===== src/rtl/wb_io_pkg.sv =====
// Shared definitions for the Wishbone GPIO/IRQ controller: register offsets,
// identification word and bus FSM states.
package wb_io_pkg;

  localparam logic [7:0] OFF_OUT     = 8'h00;
  localparam logic [7:0] OFF_OEB     = 8'h04;
  localparam logic [7:0] OFF_IN      = 8'h08;
  localparam logic [7:0] OFF_RISE_EN = 8'h0C;
  localparam logic [7:0] OFF_FALL_EN = 8'h10;
  localparam logic [7:0] OFF_STATUS  = 8'h14;
  localparam logic [7:0] OFF_ID      = 8'h18;

  localparam logic [31:0] ID_VALUE = 32'h4B49_4350;

  typedef enum logic {
    IDLE = 1'b0,
    ACK  = 1'b1
  } bus_state_t;

endpackage


===== src/rtl/io_edge_detect.sv =====
// Pad input synchroniser with per-pin rising/falling edge detection, gated
// off until the pipeline holds genuine pad samples after reset.
module io_edge_detect #(
  parameter int W = 16
) (
  input  logic         i_clk,
  input  logic         i_rst_n,
  input  logic [W-1:0] i_pins,
  input  logic [W-1:0] i_rise_en,
  input  logic [W-1:0] i_fall_en,
  output logic [W-1:0] o_sync,
  output logic [W-1:0] o_rise,
  output logic [W-1:0] o_fall
);

  logic [W-1:0] r_sync1;
  logic [W-1:0] r_sync2;
  logic [W-1:0] r_prev;
  logic [1:0]   r_prime_cnt;
  logic         w_primed;

  always_ff @(posedge i_clk or negedge i_rst_n) begin
    if (!i_rst_n) begin
      r_sync1     <= '0;
      r_sync2     <= '0;
      r_prev      <= '0;
      r_prime_cnt <= '0;
    end else begin
      r_sync1 <= i_pins;
      r_sync2 <= r_sync1;
      r_prev  <= r_sync2;
      if (r_prime_cnt != 2'd3) r_prime_cnt <= r_prime_cnt + 2'd1;
    end
  end

  // sync2 and prev both carry real pad samples only after the third edge
  assign w_primed = (r_prime_cnt == 2'd3);

  assign o_sync = r_sync2;
  assign o_rise = w_primed ? (r_sync2 & ~r_prev & i_rise_en) : '0;
  assign o_fall = w_primed ? (~r_sync2 & r_prev & i_fall_en) : '0;

endmodule


===== src/rtl/wb_io_ctrl.sv =====
// Wishbone slave owning the user GPIO pins: output/enable registers,
// synchronised input readback and edge interrupts with W1C status.
import wb_io_pkg::*;

module wb_io_ctrl #(
  parameter int          NIO       = 16,
  parameter logic [31:0] BASE_ADDR = 32'h3000_0000,
  parameter logic [31:0] ADDR_MASK = 32'hFFFF_FF00
) (
  input  logic           wb_clk_i,
  input  logic           wb_rst_ni,
  input  logic           wbs_cyc_i,
  input  logic           wbs_stb_i,
  input  logic           wbs_we_i,
  input  logic [3:0]     wbs_sel_i,
  input  logic [31:0]    wbs_adr_i,
  input  logic [31:0]    wbs_dat_i,
  output logic [31:0]    wbs_dat_o,
  output logic           wbs_ack_o,
  input  logic [NIO-1:0] io_in,
  output logic [NIO-1:0] io_out,
  output logic [NIO-1:0] io_oeb,
  output logic [2:0]     irq
);

  bus_state_t     r_state;
  bus_state_t     w_state_nxt;

  logic [NIO-1:0] r_out;
  logic [NIO-1:0] r_oeb;
  logic [NIO-1:0] r_rise_en;
  logic [NIO-1:0] r_fall_en;
  logic [NIO-1:0] r_status;
  logic           r_irq;
  logic [31:0]    r_dat;

  logic           w_hit;
  logic           w_req;
  logic           w_wr;
  logic [31:0]    w_rdata;
  logic [NIO-1:0] w_clr;
  logic [NIO-1:0] w_sync;
  logic [NIO-1:0] w_rise;
  logic [NIO-1:0] w_fall;

  function automatic logic [31:0] lane_mask(input logic [3:0] sel);
    logic [31:0] m;
    for (int b = 0; b < 4; b++) m[8*b +: 8] = {8{sel[b]}};
    return m;
  endfunction

  function automatic logic [31:0] lane_merge(input logic [31:0] old,
                                             input logic [31:0] data,
                                             input logic [3:0]  sel);
    logic [31:0] m;
    m = lane_mask(sel);
    return (old & ~m) | (data & m);
  endfunction

  io_edge_detect #(.W(NIO)) u_edge (
    .i_clk     (wb_clk_i),
    .i_rst_n   (wb_rst_ni),
    .i_pins    (io_in),
    .i_rise_en (r_rise_en),
    .i_fall_en (r_fall_en),
    .o_sync    (w_sync),
    .o_rise    (w_rise),
    .o_fall    (w_fall)
  );

  assign w_hit = ((wbs_adr_i & ADDR_MASK) == BASE_ADDR);
  assign w_req = (r_state == IDLE) && wbs_cyc_i && wbs_stb_i && w_hit;
  assign w_wr  = w_req && wbs_we_i;

  always_ff @(posedge wb_clk_i or negedge wb_rst_ni) begin
    if (!wb_rst_ni) r_state <= IDLE;
    else            r_state <= w_state_nxt;
  end

  always_comb begin
    w_state_nxt = r_state;
    case (r_state)
      IDLE:    if (w_req) w_state_nxt = ACK;
      ACK:     w_state_nxt = IDLE;
      default: w_state_nxt = IDLE;
    endcase
  end

  // Unaligned byte addresses never match a case item and so read as zero
  always_comb begin
    w_rdata = '0;
    case (wbs_adr_i[7:0])
      OFF_OUT:     w_rdata[NIO-1:0] = r_out;
      OFF_OEB:     w_rdata[NIO-1:0] = r_oeb;
      OFF_IN:      w_rdata[NIO-1:0] = w_sync;
      OFF_RISE_EN: w_rdata[NIO-1:0] = r_rise_en;
      OFF_FALL_EN: w_rdata[NIO-1:0] = r_fall_en;
      OFF_STATUS:  w_rdata[NIO-1:0] = r_status;
      OFF_ID:      w_rdata = ID_VALUE;
      default:     w_rdata = '0;
    endcase
  end

  assign w_clr = (w_wr && (wbs_adr_i[7:0] == OFF_STATUS))
               ? NIO'(wbs_dat_i & lane_mask(wbs_sel_i)) : '0;

  always_ff @(posedge wb_clk_i or negedge wb_rst_ni) begin
    if (!wb_rst_ni) begin
      r_out     <= '0;
      r_oeb     <= '1;
      r_rise_en <= '0;
      r_fall_en <= '0;
    end else if (w_wr) begin
      case (wbs_adr_i[7:0])
        OFF_OUT:     r_out     <= NIO'(lane_merge(32'(r_out), wbs_dat_i, wbs_sel_i));
        OFF_OEB:     r_oeb     <= NIO'(lane_merge(32'(r_oeb), wbs_dat_i, wbs_sel_i));
        OFF_RISE_EN: r_rise_en <= NIO'(lane_merge(32'(r_rise_en), wbs_dat_i, wbs_sel_i));
        OFF_FALL_EN: r_fall_en <= NIO'(lane_merge(32'(r_fall_en), wbs_dat_i, wbs_sel_i));
        default:     ;
      endcase
    end
  end

  // A fresh edge re-sets its bit even when cleared in the same cycle
  always_ff @(posedge wb_clk_i or negedge wb_rst_ni) begin
    if (!wb_rst_ni) begin
      r_status <= '0;
      r_irq    <= 1'b0;
    end else begin
      r_status <= (r_status & ~w_clr) | w_rise | w_fall;
      r_irq    <= |r_status;
    end
  end

  always_ff @(posedge wb_clk_i or negedge wb_rst_ni) begin
    if (!wb_rst_ni)                r_dat <= '0;
    else if (w_req && !wbs_we_i)   r_dat <= w_rdata;
    else                           r_dat <= '0;
  end

  assign wbs_dat_o = r_dat;
  assign wbs_ack_o = (r_state == ACK);
  assign io_out    = r_out;
  assign io_oeb    = r_oeb;
  assign irq       = {2'b00, r_irq};

endmodule


===== config.mk =====
export PLATFORM = asap7
export DESIGN_NAME = wb_io_ctrl
export DESIGN_NICKNAME = d
export VERILOG_FILES = /design/src/rtl/wb_io_pkg.sv /design/src/rtl/io_edge_detect.sv /design/src/rtl/wb_io_ctrl.sv
export SDC_FILE = /design/constraint.sdc
export NUM_CORES = 1
export LEC_CHECK = 0
export BUFFER_PORTS_ARGS = -buffer_cell BUFx2_ASAP7_75t_R
export CORE_UTILIZATION = 36
export CORNER = WC
export DETAILED_ROUTE_END_ITERATION = 8
export GPL_TIMING_DRIVEN = 0
export PLACE_DENSITY = 0.6
export SLEW_MARGIN = 10
export SYNTH_ARGS = -nofsm -noshare
export SYNTH_HDL_FRONTEND = slang
export SYNTH_SLANG_ARGS = --single-unit

===== constraint.sdc =====
# times in ps, capacitances in fF
create_clock -name wb_clk_i -period 410 [get_ports wb_clk_i]
set_input_delay 20.5 -clock wb_clk_i [delete_from_list [all_inputs] [get_ports wb_clk_i]]
set_output_delay 20.5 -clock wb_clk_i [all_outputs]
set_load 5 [all_outputs]

# After elaboration in Yosys (flattened, before gate mapping)
# Index checks and enable logic that the tools add are counted.
# W data, S select, Z words.
# classes
n_reduce_logical,13
muxes,8
n_addsub,1
n_bitwise,21
eq_ne,9
# op_table
cell,n
$and A16 B16 Y16,10
$pmux W16 S7,1
$or A16 B16 Y16,6
$not A16 Y16,4
$mux W16,3
$mux W32,1
$eq A24 B22 Y1 const B,1
$eq A8 B5 Y1 const B,3
$eq A8 B4 Y1 const B,2
$reduce_or A16 Y1,1
$mux W15,1
$eq A8 B3 Y1 const B,1
$logic_not A8 Y1,1
$reduce_and A2 Y1,4
$logic_and A1 B1 Y1,6
$add A2 B1 Y2 const B,1
$eq A2 B2 Y1 const B,1
$ne A2 B2 Y1 const B,1
$pmux W1 S2,1
$logic_not A1 Y1,1
$mux W1,1
$not A1 Y1,1
# word_totals
regBits,164
input_bits,89
out_inout_bits,68
word_cells,64

# Longest topological paths before layout
# Gate-level depths: netlist of the first run.
# depth
word_depth,11
ltp_mapped,7
depth_no_buf,5

# Hierarchy
# Synthesis of the first run repeated with hierarchy kept, for this count alone.
# hier_totals
hier_cells,674
hier_area_um2,102.118
# modules_own_cells
module,cells_per_inst,seq_area_each_um2,area_each_um2,n_inst
wb_io_ctrl,536,37.529,76.487,1
io_edge_detect,138,18.954,25.632,1

# Worst setup path before layout of the first run
# No wires, ideal clock.
# synth_path
path_type,flip-flop to flip-flop
startpoint,reg r_state (netlist: wbs_ack_o)
endpoint,reg r_dat[27] (netlist: wbs_dat_o[27])
synth_period_minus_slack_ps,445.7
slack_ps,-35.7
t_arrival_ps,411.2
t_required_ps,375.5
path_buffers,2
stages_incl_launch_ff,8
setup_ps,34.5
cell_sequence,DFFASRHQNx1 -> INVx1 -> OR5x1 -> OR3x1 -> BUFx3 -> BUFx3 -> OR4x1 -> INVx1
# synth_between
elab_chain_cells,6
# synth_rtl
item,line,rtl
from (decl),wb_io_ctrl.sv:26,bus_state_t r_state;
from (signal assigned),wb_io_ctrl.sv:77,else r_state <= w_state_nxt;
$not A1 Y1,--,
$logic_and A1 B1 Y1 (3 in a row),wb_io_ctrl.sv:72,assign w_req = (r_state == IDLE) && wbs_cyc_i && wbs_stb_i && w_hit;
$logic_and A1 B1 Y1,wb_io_ctrl.sv:137,else if (w_req && !wbs_we_i) r_dat <= w_rdata;
$mux W32,wb_io_ctrl.sv:137,
to (signal assigned),wb_io_ctrl.sv:137,
to (decl),wb_io_ctrl.sv:35,logic [31:0] r_dat;
# Every way passes these cells.
# A chain may end at the register's enable or synchronous reset.

# Worst setup path after layout of the first run
# layout_path
startpoint,reg r_state (netlist: wbs_ack_o)
endpoint,reg r_dat[4] (netlist: wbs_dat_o[4])
# The elaborated chain is that of the path after synthesis.

==> impl_metrics.toml, run 1 <==
[floorplanning]
die_y_um = 18.89
dieArea_um2 = 356.8
ioPinCount = 157
start_util_pct = 36.41
row_count = 62
coreArea_um2 = 282.0
die_w_um = 18.89

[grt]
grt_max_degree = 63
grt_use_m2_pct = 22.13
grt_usage_pct = 9.903
grt_pass1_vias = 7659
grt_busiest_layer = "M2"
gr-total-overflow = 0
grt_pass1_wl_mm = 4.323
m3_usage_pct = 20.37
grt_use_m4_pct = 2.997

[drt]
drc_errors = 0
viasPerCell = 6.776
drtPass1Iterations = 4
drtIter0Drc = 278
wire_per_inst_um = 2.308
vias = 8605
antenna_left = 0
routed_wl_mm = 2.931

[placement]
gp_congestion = 0.5668
post-place-ws_ps = -59.98
dp_cells = 1093
io_buffers = 127
dp_hpwl_mm = 2.007

[hold_path]
min_path_cells = 5
hp-class = "input pin to register"

[timing]
setup_viol = 85
tightest_slew_ps = 127.8
maxSlewViolCount = 0
max-slew-margin-rel_pct = 60.06
rsz0062_at_grt = "true"
period_share_pct = 107.4
fin_crit_ps = 440.2
fin_ws_ps = -30.16
tns_ps = -1598
max_freq_mhz = 2272
hold_slack_ps = 4.951
skew_ps = 8.079
hold_violations = 0

[critical_path]
cp.arrival_ps = 530
critical_path_class = "register to register"
required_ps = 500
worstPathMaxFanout = 5
rr_worst_depth = 7
cp-end-kind = "register"
start_kind = "register"

[cts]
cts-root-buf = "BUFx4"
cts_tree = "done"
clock_sinks = 149
clockBufferDepth = 2
numCtsBuffers = 17
clk_latency_ps = 127
clk_pin_slew_ps = 25
h-tree-depth = 4

[yosys]
synthSimpleGateAreaFrac_pct = 17.76
ys_types = 26
synth_comb_area_leader = "simple AND/OR/NAND/NOR gates"
ys_seq_area_share_pct = 55.00
syn_area_um2 = 102.7
yosysWarningCount = 1
synth_adder_area_share_pct = 0
netlist_instances = 682
yosys.area_share.xor_xnor_pct = 0
syn_avg_cell_area_um2 = 0.1506
synth_compound_area_share_pct = 16.92
synth_seq_cells = 149

[final_layout]
fin_cells = 1270
multiInputGateArea_um2 = 36.25
antennaDiodeCount = 0
final_nets = 1222
nFillCells = 1562
regArea_um2 = 56.48
drive_above_1_share_pct = 42.58
syn_to_final_growth_pct = 38.83

[power_and_ir_drop]
ir_drop_v = 0.001832
powerDensity_nw_per_um2 = 4304
p_leak_nw = 1620
p_total_uw = 613.6

[status]
outcome = "finished with violations"
violations = "setup timing"

[run]
maxCapViolations = 0
## critical path: stages (launching register included)
cell         delay, ps
DFFASRHQNx1         89
INVx2               16
OR5x1               72
OR3x1               69
OR4x1               67
BUFx6f              35
BUFx12f             29
AOI21x1             27
## placed cells by master (no fill, tap or decap), drive strengths merged, types with 5 or more instances in the layout
master	n
OR4	76
TIEHI	149
AO21	16
OA222	5
NAND2	6
OA211	5
DFFASRHQN	149
AOI21	5
AND3	22
AND4	20
INV	151
BUF	347
OA22	38
TIELO	11
OA21	64
OAI21	16
NOR2	13
CKINVDC	5
OR3	37
## kinds of logic after synthesis
group                  after synthesis
AOI/OAI and AO/OA                  149
buffers and inverters              197
DFF                                149
other                                2
and+or+nand+nor                    185
## layout make-up
class | instances | area share [%]
clock inverter | 12 | 1.657
multi-input combinational | 334 | 25.42
clock buffer | 20 | 2.772
timing repair buffer | 275 | 15.17
inverter | 144 | 4.428
tap | 124 | 2.536
sequential | 149 | 39.62
tie | 160 | 4.909
buffer | 52 | 3.487
## report_power, final
part	switching [mW]	internal, mW
clock network	0.152	0.173
logic	0.0312	0.0249
registers	0.00314	0.228
total	0.186	0.426
## per-stage QoR
stage	util (%)	cell area, um^2
4_1_cts	50.25	141.7
3_5_place_dp	43.80	123.5
3_3_place_gp	43.49	122.7
5_1_grt	50.55	142.6
6_report	50.55	142.6
2_1_floorplan	-	109.8
## registers in the layout (all words and copies together), names as in the netlist
name,count
r_fall_en,16
io_oeb,16
wbs_dat_o,17
r_rise_en,16
u_edge.r_sync1,16
wbs_ack_o,1
u_edge.r_prev,16
u_edge.o_sync,16
r_irq,1
r_status,16
io_out,16
u_edge.r_prime_cnt,2
## layer usage
layer	part of all wire, %	wire length, um
M7	0	0
M6	0	0
M5	3.9	115
M4	11	324
M3	50	1455
M2	35	1037
## final timing paths
kind	from	slack, ps	end
hold / removal	wbs_dat_i[9]	5	r_status[9]$_DFF_PN0_
hold reg to reg	u_edge.r_sync1[12]$_DFF_PN0_	60	u_edge.o_sync[12]$_DFF_PN0_
setup reg to reg	wbs_ack_o$_DFF_PN0_	-30	wbs_dat_o[4]$_DFF_PN0_
setup / recovery	wbs_ack_o$_DFF_PN0_	-30	wbs_dat_o[4]$_DFF_PN0_
min in group asynchronous	wb_rst_ni	20	u_edge.o_sync[5]$_DFF_PN0_
max in group asynchronous	wb_rst_ni	248	io_oeb[11]$_DFFE_PN1P_
## repair_timing
action	4_1_cts	5_1_grt
hold buffers	131	3
setup buffers	5	2
pin swaps	21	8
setup endpoints to repair	73	81
cloned	3	2
hold endpoints to repair	254	3
## Yosys cell counts, drive strengths merged
master / number / area share, %
AND3: 22 / 1.9
TIELO: 1 / 0.043
AO21: 16 / 1.4
AND5: 2 / 0.23
OA22: 38 / 5.4
AND4: 20 / 2.0
TIEHI: 1 / 0.043
OR3: 37 / 3.2
OR4: 76 / 7.6
OA21: 64 / 6.4
NOR3: 3 / 0.47
INV: 144 / 6.1
AOI21: 5 / 0.57
NOR2: 13 / 1.4
BUF: 53 / 4.1
OR5: 3 / 0.34
OA222: 5 / 0.85
NAND2: 6 / 0.51
DFFASRHQN: 149 / 55
OA211: 5 / 0.57
OAI21: 16 / 1.8
OR2: 3 / 0.26
(Power assumes the default switching activity.)
==> run 2, diff against run 1 <==
BUFFER_PORTS_ARGS = not set   (was -buffer_cell BUFx2_ASAP7_75t_R)
DONT_BUFFER_PORTS = 1   (was not set)
PLACE_DENSITY = 0.54   (was 0.6)
SYNTH_HIERARCHICAL = 1   (was not set)
SYNTH_MINIMUM_KEEP_SIZE = 0   (was not set)
clock period = 379 ps   (was 410 ps; I/O delays follow)
==> run 2 against run 1 <==
  * The flow still finishes with violations (setup timing)
  * Register-to-register slack got worse by 19 ps
  * Setup slack worse by 19 ps
  * Clock-buffer cell count is 2 higher
  * Clock skew is 0.68 ps higher
  * Routed wire length fell by 4.8%
  * Largest cell class unchanged
  * Highest routed layer unchanged
==> impl_metrics.toml, run 2 <==
[drt]
wl_m3_mm = 1.408
wire_per_inst_um = 2.318
drtPass1Iterations = 4
routed_wl_mm = 2.791
viasPerCell = 6.594
dr_wl_m4_um = 250
wl_m2_mm = 1.032
antenna_left = 0
drc_errors = 0
drtIter0Drc = 214
vias = 7939

[floorplanning]
coreArea_um2 = 281.1
start_util_pct = 36.32
ioPinCount = 157
row_count = 62
die_y_um = 18.84
dieArea_um2 = 355.0
die_w_um = 18.84

[placement]
dpl_cell_area_um2 = 112.7
dp_hpwl_mm = 1.775
gp_congestion = 0.5622
io_buffers = 0

[yosys]
ys_seq_area_share_pct = 55.31
syn_avg_cell_area_um2 = 0.1515
synth_top_area_cell = "DFFASRHQNx1"
netlist_instances = 674
synth_seq_cells = 149
yosysMostFrequentCell = "INVx1"
netlist.area_leader.share_pct = 55.31
yosysWarningCount = 33
ys.flop_type = "DFFASRHQNx1"
ys_types = 32
synth_common_cells = "INVx1 (155), DFFASRHQNx1 (149), AND3x1 (52)"
synth-async-reset-ratio_pct = 100.0
syn_area_um2 = 102.1
synthTopCellsByArea = "DFFASRHQNx1 (55%), INVx1 (6.6%), AND3x1 (4.5%), OA222x2 (3.9%), AND4x2 (3.7%)"

[hold_path]
hold_end = "io_out[15]$_DFFE_PN0P_"
hp-class = "input pin to register"
min_from = "wbs_adr_i[3]"
min_path_cells = 4

[critical_path]
cp-end-kind = "register"
start_kind = "register"
cp.arrival_ps = 521
worstPathMaxFanout = 10
critical_path_class = "register to register"
required_ps = 472
crit_path_max_incr_delay_ps = 88
timing.rr.end = "io_out[4]$_DFFE_PN0P_"
rr_worst_depth = 7
cp_slowest_cell = "DFFASRHQNx1"
r2r-start = "wbs_ack_o$_DFF_PN0_"
crit_family = "simple AND/OR/NAND/NOR gates"
cp.depth = 7
worstPathCellList = "AND4x1 > AND5x2 > AND3x1 > BUFx6f > BUFx12f > AND3x1 > AO21x2"
path_buf_inv = 2
regToRegSetupSlack_ps = -49
crit_path_frequent_cell = "AND3x1"

[timing]
rsz0062_at_grt = "true"
maxSlewViolCount = 0
tns_ps = -3325
fin_ws_ps = -48.93
hold_violations = 0
setup_viol = 96
period_share_pct = 112.9
skew_ps = 8.759
tightest_slew_ps = 191.0
max_freq_mhz = 2337
fin_crit_ps = 427.9
max-slew-margin-rel_pct = 40.32

[grt]
grt_pass1_vias = 7391
grt_usage_pct = 9.560
grt_pass1_wl_mm = 4.142
gr-total-overflow = 0
grt_max_degree = 134

[final_layout]
final_nets = 1157
drive_above_1_share_pct = 39.54
syn_to_final_growth_pct = 35.51
fin_util_pct = 49.22
fin_area_um2 = 138.4
largest_register_ffs = 17
layout_common_cells = "BUFx2 (220), INVx1 (154), DFFASRHQNx1 (149), TIEHIx1 (149), AND3x1 (52)"
final_common_cell = "BUFx2"
antennaDiodeCount = 0

[cts]
clock_sinks = 149
clk_pin_slew_ps = 24
h-tree-depth = 4
cts_tree = "done"
numCtsBuffers = 17
clk_latency_ps = 128
cts-root-buf = "BUFx4"
clockBufferDepth = 2

[power_and_ir_drop]
p_total_uw = 662.5
powerDensity_nw_per_um2 = 4788
ir_drop_v = 0.002246
p_leak_nw = 1637

[status]
outcome = "finished with violations"
violations = "setup timing"

[run]
maxCapViolations = 0
## run 2: changes by cell type in the layout (fill, tap and decap cells not counted), sizes merged, moves of 17 or more
cell	change
OR4	-65
BUF	-61
OA21	-46
AO21	+31
NOR2	+31
AND3	+30
OA22	-29
OA222	+18
AND4	+17
OR3	-17
## run 2: how the worst max path moves through the flow
| stage | startpoint | slack [ps] | end |
|---|---|---|---|
| floorplan | wbs_ack_o$_DFF_PN0_ | -26 | io_out[10]$_DFFE_PN0P_ |
| global placement | wbs_ack_o$_DFF_PN0_ | -61 | r_rise_en[10]$_DFFE_PN0P_ |
| finish | wbs_ack_o$_DFF_PN0_ | -49 | io_out[4]$_DFFE_PN0P_ |
| CTS | wbs_ack_o$_DFF_PN0_ | -51 | io_out[4]$_DFFE_PN0P_ |
| detailed placement | wbs_ack_o$_DFF_PN0_ | -60 | wbs_dat_o[8]$_DFF_PN0_ |
| global route | wbs_ack_o$_DFF_PN0_ | -55 | io_oeb[3]$_DFFE_PN1P_ |
## run 2: metrics by stage
step           cells  hold slack [ps]  setup slack (ps)
2_1_floorplan    831           -23.89            -25.66
3_3_place_gp     955           -3.298            -60.73
3_5_place_dp     955           -3.399            -59.86
4_1_cts         1195           0.4686            -51.03
5_1_grt         1204            3.177            -54.71
6_report        1204            6.618            -48.93
## run 2: layout make-up
cell class / instances / area [um^2]
fillers: 1500 / 142.8
flip-flops and latches: 149 / 56.48
multi-input cells: 321 / 35.06
repair buffers: 218 / 19.06
tie cells: 160 / 6.998
inverters: 155 / 6.794
plain buffers: 46 / 5.263
clock buffers: 22 / 4.272
well taps: 124 / 3.616
clock inverters: 9 / 0.8311
## run 2: layer usage
metal / vias to the layer above / share of wire, % / GRT usage [%]
M1: 2858 / - / -
M2: 4492 / 37 / 20.75
M3: 481 / 50 / 19.92
M4: 108 / 9.0 / 3.215
M5: 0 / 3.6 / 2.815
M6: 0 / 0 / 0
M7: - / 0 / 0
## run 2: cells by family after synthesis
group / count (synthesis) / share of synthesized area [%]
buf+inv: 201 / 11.22
simple gates: 187 / 17.89
flops: 149 / 55.31
compound gates: 134 / 15.45
other cells: 3 / 0.1285
## run 2: power breakdown
| group | internal, mW | total (mW) | switching (mW) |
|---|---|---|---|
| Sequential | 0.258 | 0.262 | 0.00294 |
| Clock | 0.192 | 0.340 | 0.148 |
| Combinational | 0.0259 | 0.0609 | 0.0339 |
## run 2: worst reg2reg max path: stages (launching register included)
cell,delay (ps)
DFFASRHQNx1,88
AND4x1,53
AND5x2,69
AND3x1,53
BUFx6f,37
BUFx12f,31
AND3x1,37
AO21x2,26
## run 2: what timing repair did
action / in CTS / in global routing
endpoints found under the setup margin: 96 / 103
endpoints found under the hold margin: 263 / 18
hold buffers: 184 / 3
setup buffers: 22 / 4
pin swaps: 31 / 11
cloned: 3 / 0
==> run 3, diff against run 2 <==
PLACE_DENSITY = 0.53   (was 0.54)
clock period = 485 ps   (was 379 ps; I/O delays follow)
==> run 3 against run 2 <==
  * Clock-buffer cell count increased by 2
  * The flow now finishes without violations
  * Non-clock buffer count decreased by 30
  * Total power fell by 24%
  * Critical endpoint is now r_rise_en[13]$_DFFE_PN0P_
==> impl_metrics.toml, run 3 (synthesized netlist as in run 2, its figures left out) <==
[cts]
clk_latency_ps = 127
clockBufferDepth = 2
clock_sinks = 149
clk_pin_slew_ps = 24
numCtsBuffers = 17
cts_tree = "done"
cts-root-buf = "BUFx4"
h-tree-depth = 4
cts_post_setup_buffers_inserted = 0

[critical_path]
timing.rr.end = "r_rise_en[13]$_DFFE_PN0P_"
crit_start = "wbs_ack_o$_DFF_PN0_"
cp-end-kind = "register"
cp.arrival_ps = 559
regToRegSetupSlack_ps = 19
r2r-start = "wbs_ack_o$_DFF_PN0_"
required_ps = 579
rr_worst_depth = 8
worstPathCellList = "AND4x1 > AND5x2 > AND3x1 > BUFx3 > BUFx6f > AO21x1 > OA21x2 > BUFx2"
worstPathMaxFanout = 10
path_buf_inv = 3
start_kind = "register"
crit_path_max_incr_delay_ps = 87
critical_path_class = "register to register"
crit_family = "simple AND/OR/NAND/NOR gates"
cp_slowest_cell = "DFFASRHQNx1"

[final_layout]
regArea_um2 = 56.48
drive_above_1_share_pct = 36.29
final_nets = 1127
fin_util_pct = 46.73
largest_register_ffs = 17
antennaDiodeCount = 0
nFillCells = 1520
final_common_cell = "BUFx2"
syn_to_final_growth_pct = 28.66
multiInputGateArea_um2 = 34.04
layout_common_cells = "BUFx2 (220), INVx1 (155), DFFASRHQNx1 (149), TIEHIx1 (149), AND3x1 (52)"

[power_and_ir_drop]
p_leak_nw = 1400
ir_drop_v = 0.001531
p_total_uw = 504.1
powerDensity_nw_per_um2 = 3837

[floorplanning]
start_util_pct = 36.32
coreArea_um2 = 281.1
dieArea_um2 = 355.0
die_y_um = 18.84
ioPinCount = 157
row_count = 62
die_w_um = 18.84

[placement]
io_buffers = 0
post-place-ws_ps = 27.67
dp_hpwl_mm = 1.779
gp_congestion = 0.5744

[grt]
grt_pass1_vias = 7128
grt_usage_pct = 9.228
grt_pass1_wl_mm = 3.992
grt_max_degree = 89
gr-total-overflow = 0

[drt]
antenna_left = 0
viasPerCell = 6.710
drc_errors = 0
routed_wl_mm = 2.718
wire_per_inst_um = 2.315
drtIter0Drc = 186
vias = 7878
drtPass1Iterations = 4

[timing]
max-slew-margin-rel_pct = 22.39
tns_ps = 0
skew_ps = 8.733
maxSlewViolCount = 0
hold_violations = 0
period_share_pct = 96.07
rsz0062_at_grt = "false"
tightest_slew_ps = 248.3
fin_ws_ps = 19.07
max_freq_mhz = 2146
fin_crit_ps = 465.9
setup_viol = 0

[status]
outcome = "completed"

[run]
maxCapViolations = 0

[hold_path]
hp-class = "input pin to asynchronous set/reset pin"
run 3: cell count changes in the layout (fill, tap and decap cells not counted), sizes merged:
cell / before / now
BUF: 286 / 258
INV: 164 / 162
run 3: tightest hold or removal path, cell delays in order:
cell and delay (ps):
BUFx2 19, BUFx2 23, BUFx2 23, BUFx2 24, BUFx8 47
run 3: cell type report:
class                   instances  area share [%]
flip-flops and latches        149           42.99
multi-input cells             321           25.91
repair buffers                188           10.59
tie cells                     160           5.327
inverters                     155           5.160
plain buffers                  46           3.562
clock buffers                  24           3.285
well taps                     124           2.752
clock inverters                 7          0.4217
run 3: metal layers:
| layer | global-route usage (%) | vias up | routed length [um] |
|---|---|---|---|
| M1 | - | 2800 | - |
| M2 | 20.68 | 4484 | 1048 |
| M3 | 19.30 | 484 | 1352 |
| M4 | 2.594 | 110 | 220 |
| M5 | 2.428 | 0 | 96 |
| M6 | 0 | 0 | 0 |
| M7 | 0 | - | 0 |
run 3: repair_timing:
action / in CTS / in global routing
hold buffers: 176 / 12
endpoints found under the setup margin: 0 / 4
endpoints found under the hold margin: 263 / 12
run 3: where the power goes:
group          leakage (nW)  total (mW)  internal, mW  switching [mW]
combinational           960      0.0438        0.0172          0.0256
sequential              345       0.205         0.202         0.00231
clock                  95.0       0.256         0.146           0.109
total                  1400       0.504         0.366           0.137
run 3: metrics by stage:
stage               std cells  hold slack, ps  area [um^2]
floorplan                 831          -18.59        109.0
global placement          955           2.041        112.6
detailed placement        955           1.777        112.6
CTS                      1162         0.02061        130.5
global route             1174          0.7510        131.4
finish                   1174           2.991        131.4
run 3: worst max-delay path by stage:
| stage | endpoint | slack (ps) | cells past startpoint |
|---|---|---|---|
| finish | r_rise_en[13]$_DFFE_PN0P_ | 19 | 8 |
| global route | r_status[12]$_DFF_PN0_ | 3 | 9 |
| CTS | r_rise_en[13]$_DFFE_PN0P_ | 9 | 8 |
| detailed placement | r_fall_en[15]$_DFFE_PN0P_ | 28 | 5 |
| global placement | r_fall_en[14]$_DFFE_PN0P_ | 29 | 5 |
| floorplan | io_out[10]$_DFFE_PN0P_ | 66 | 7 |
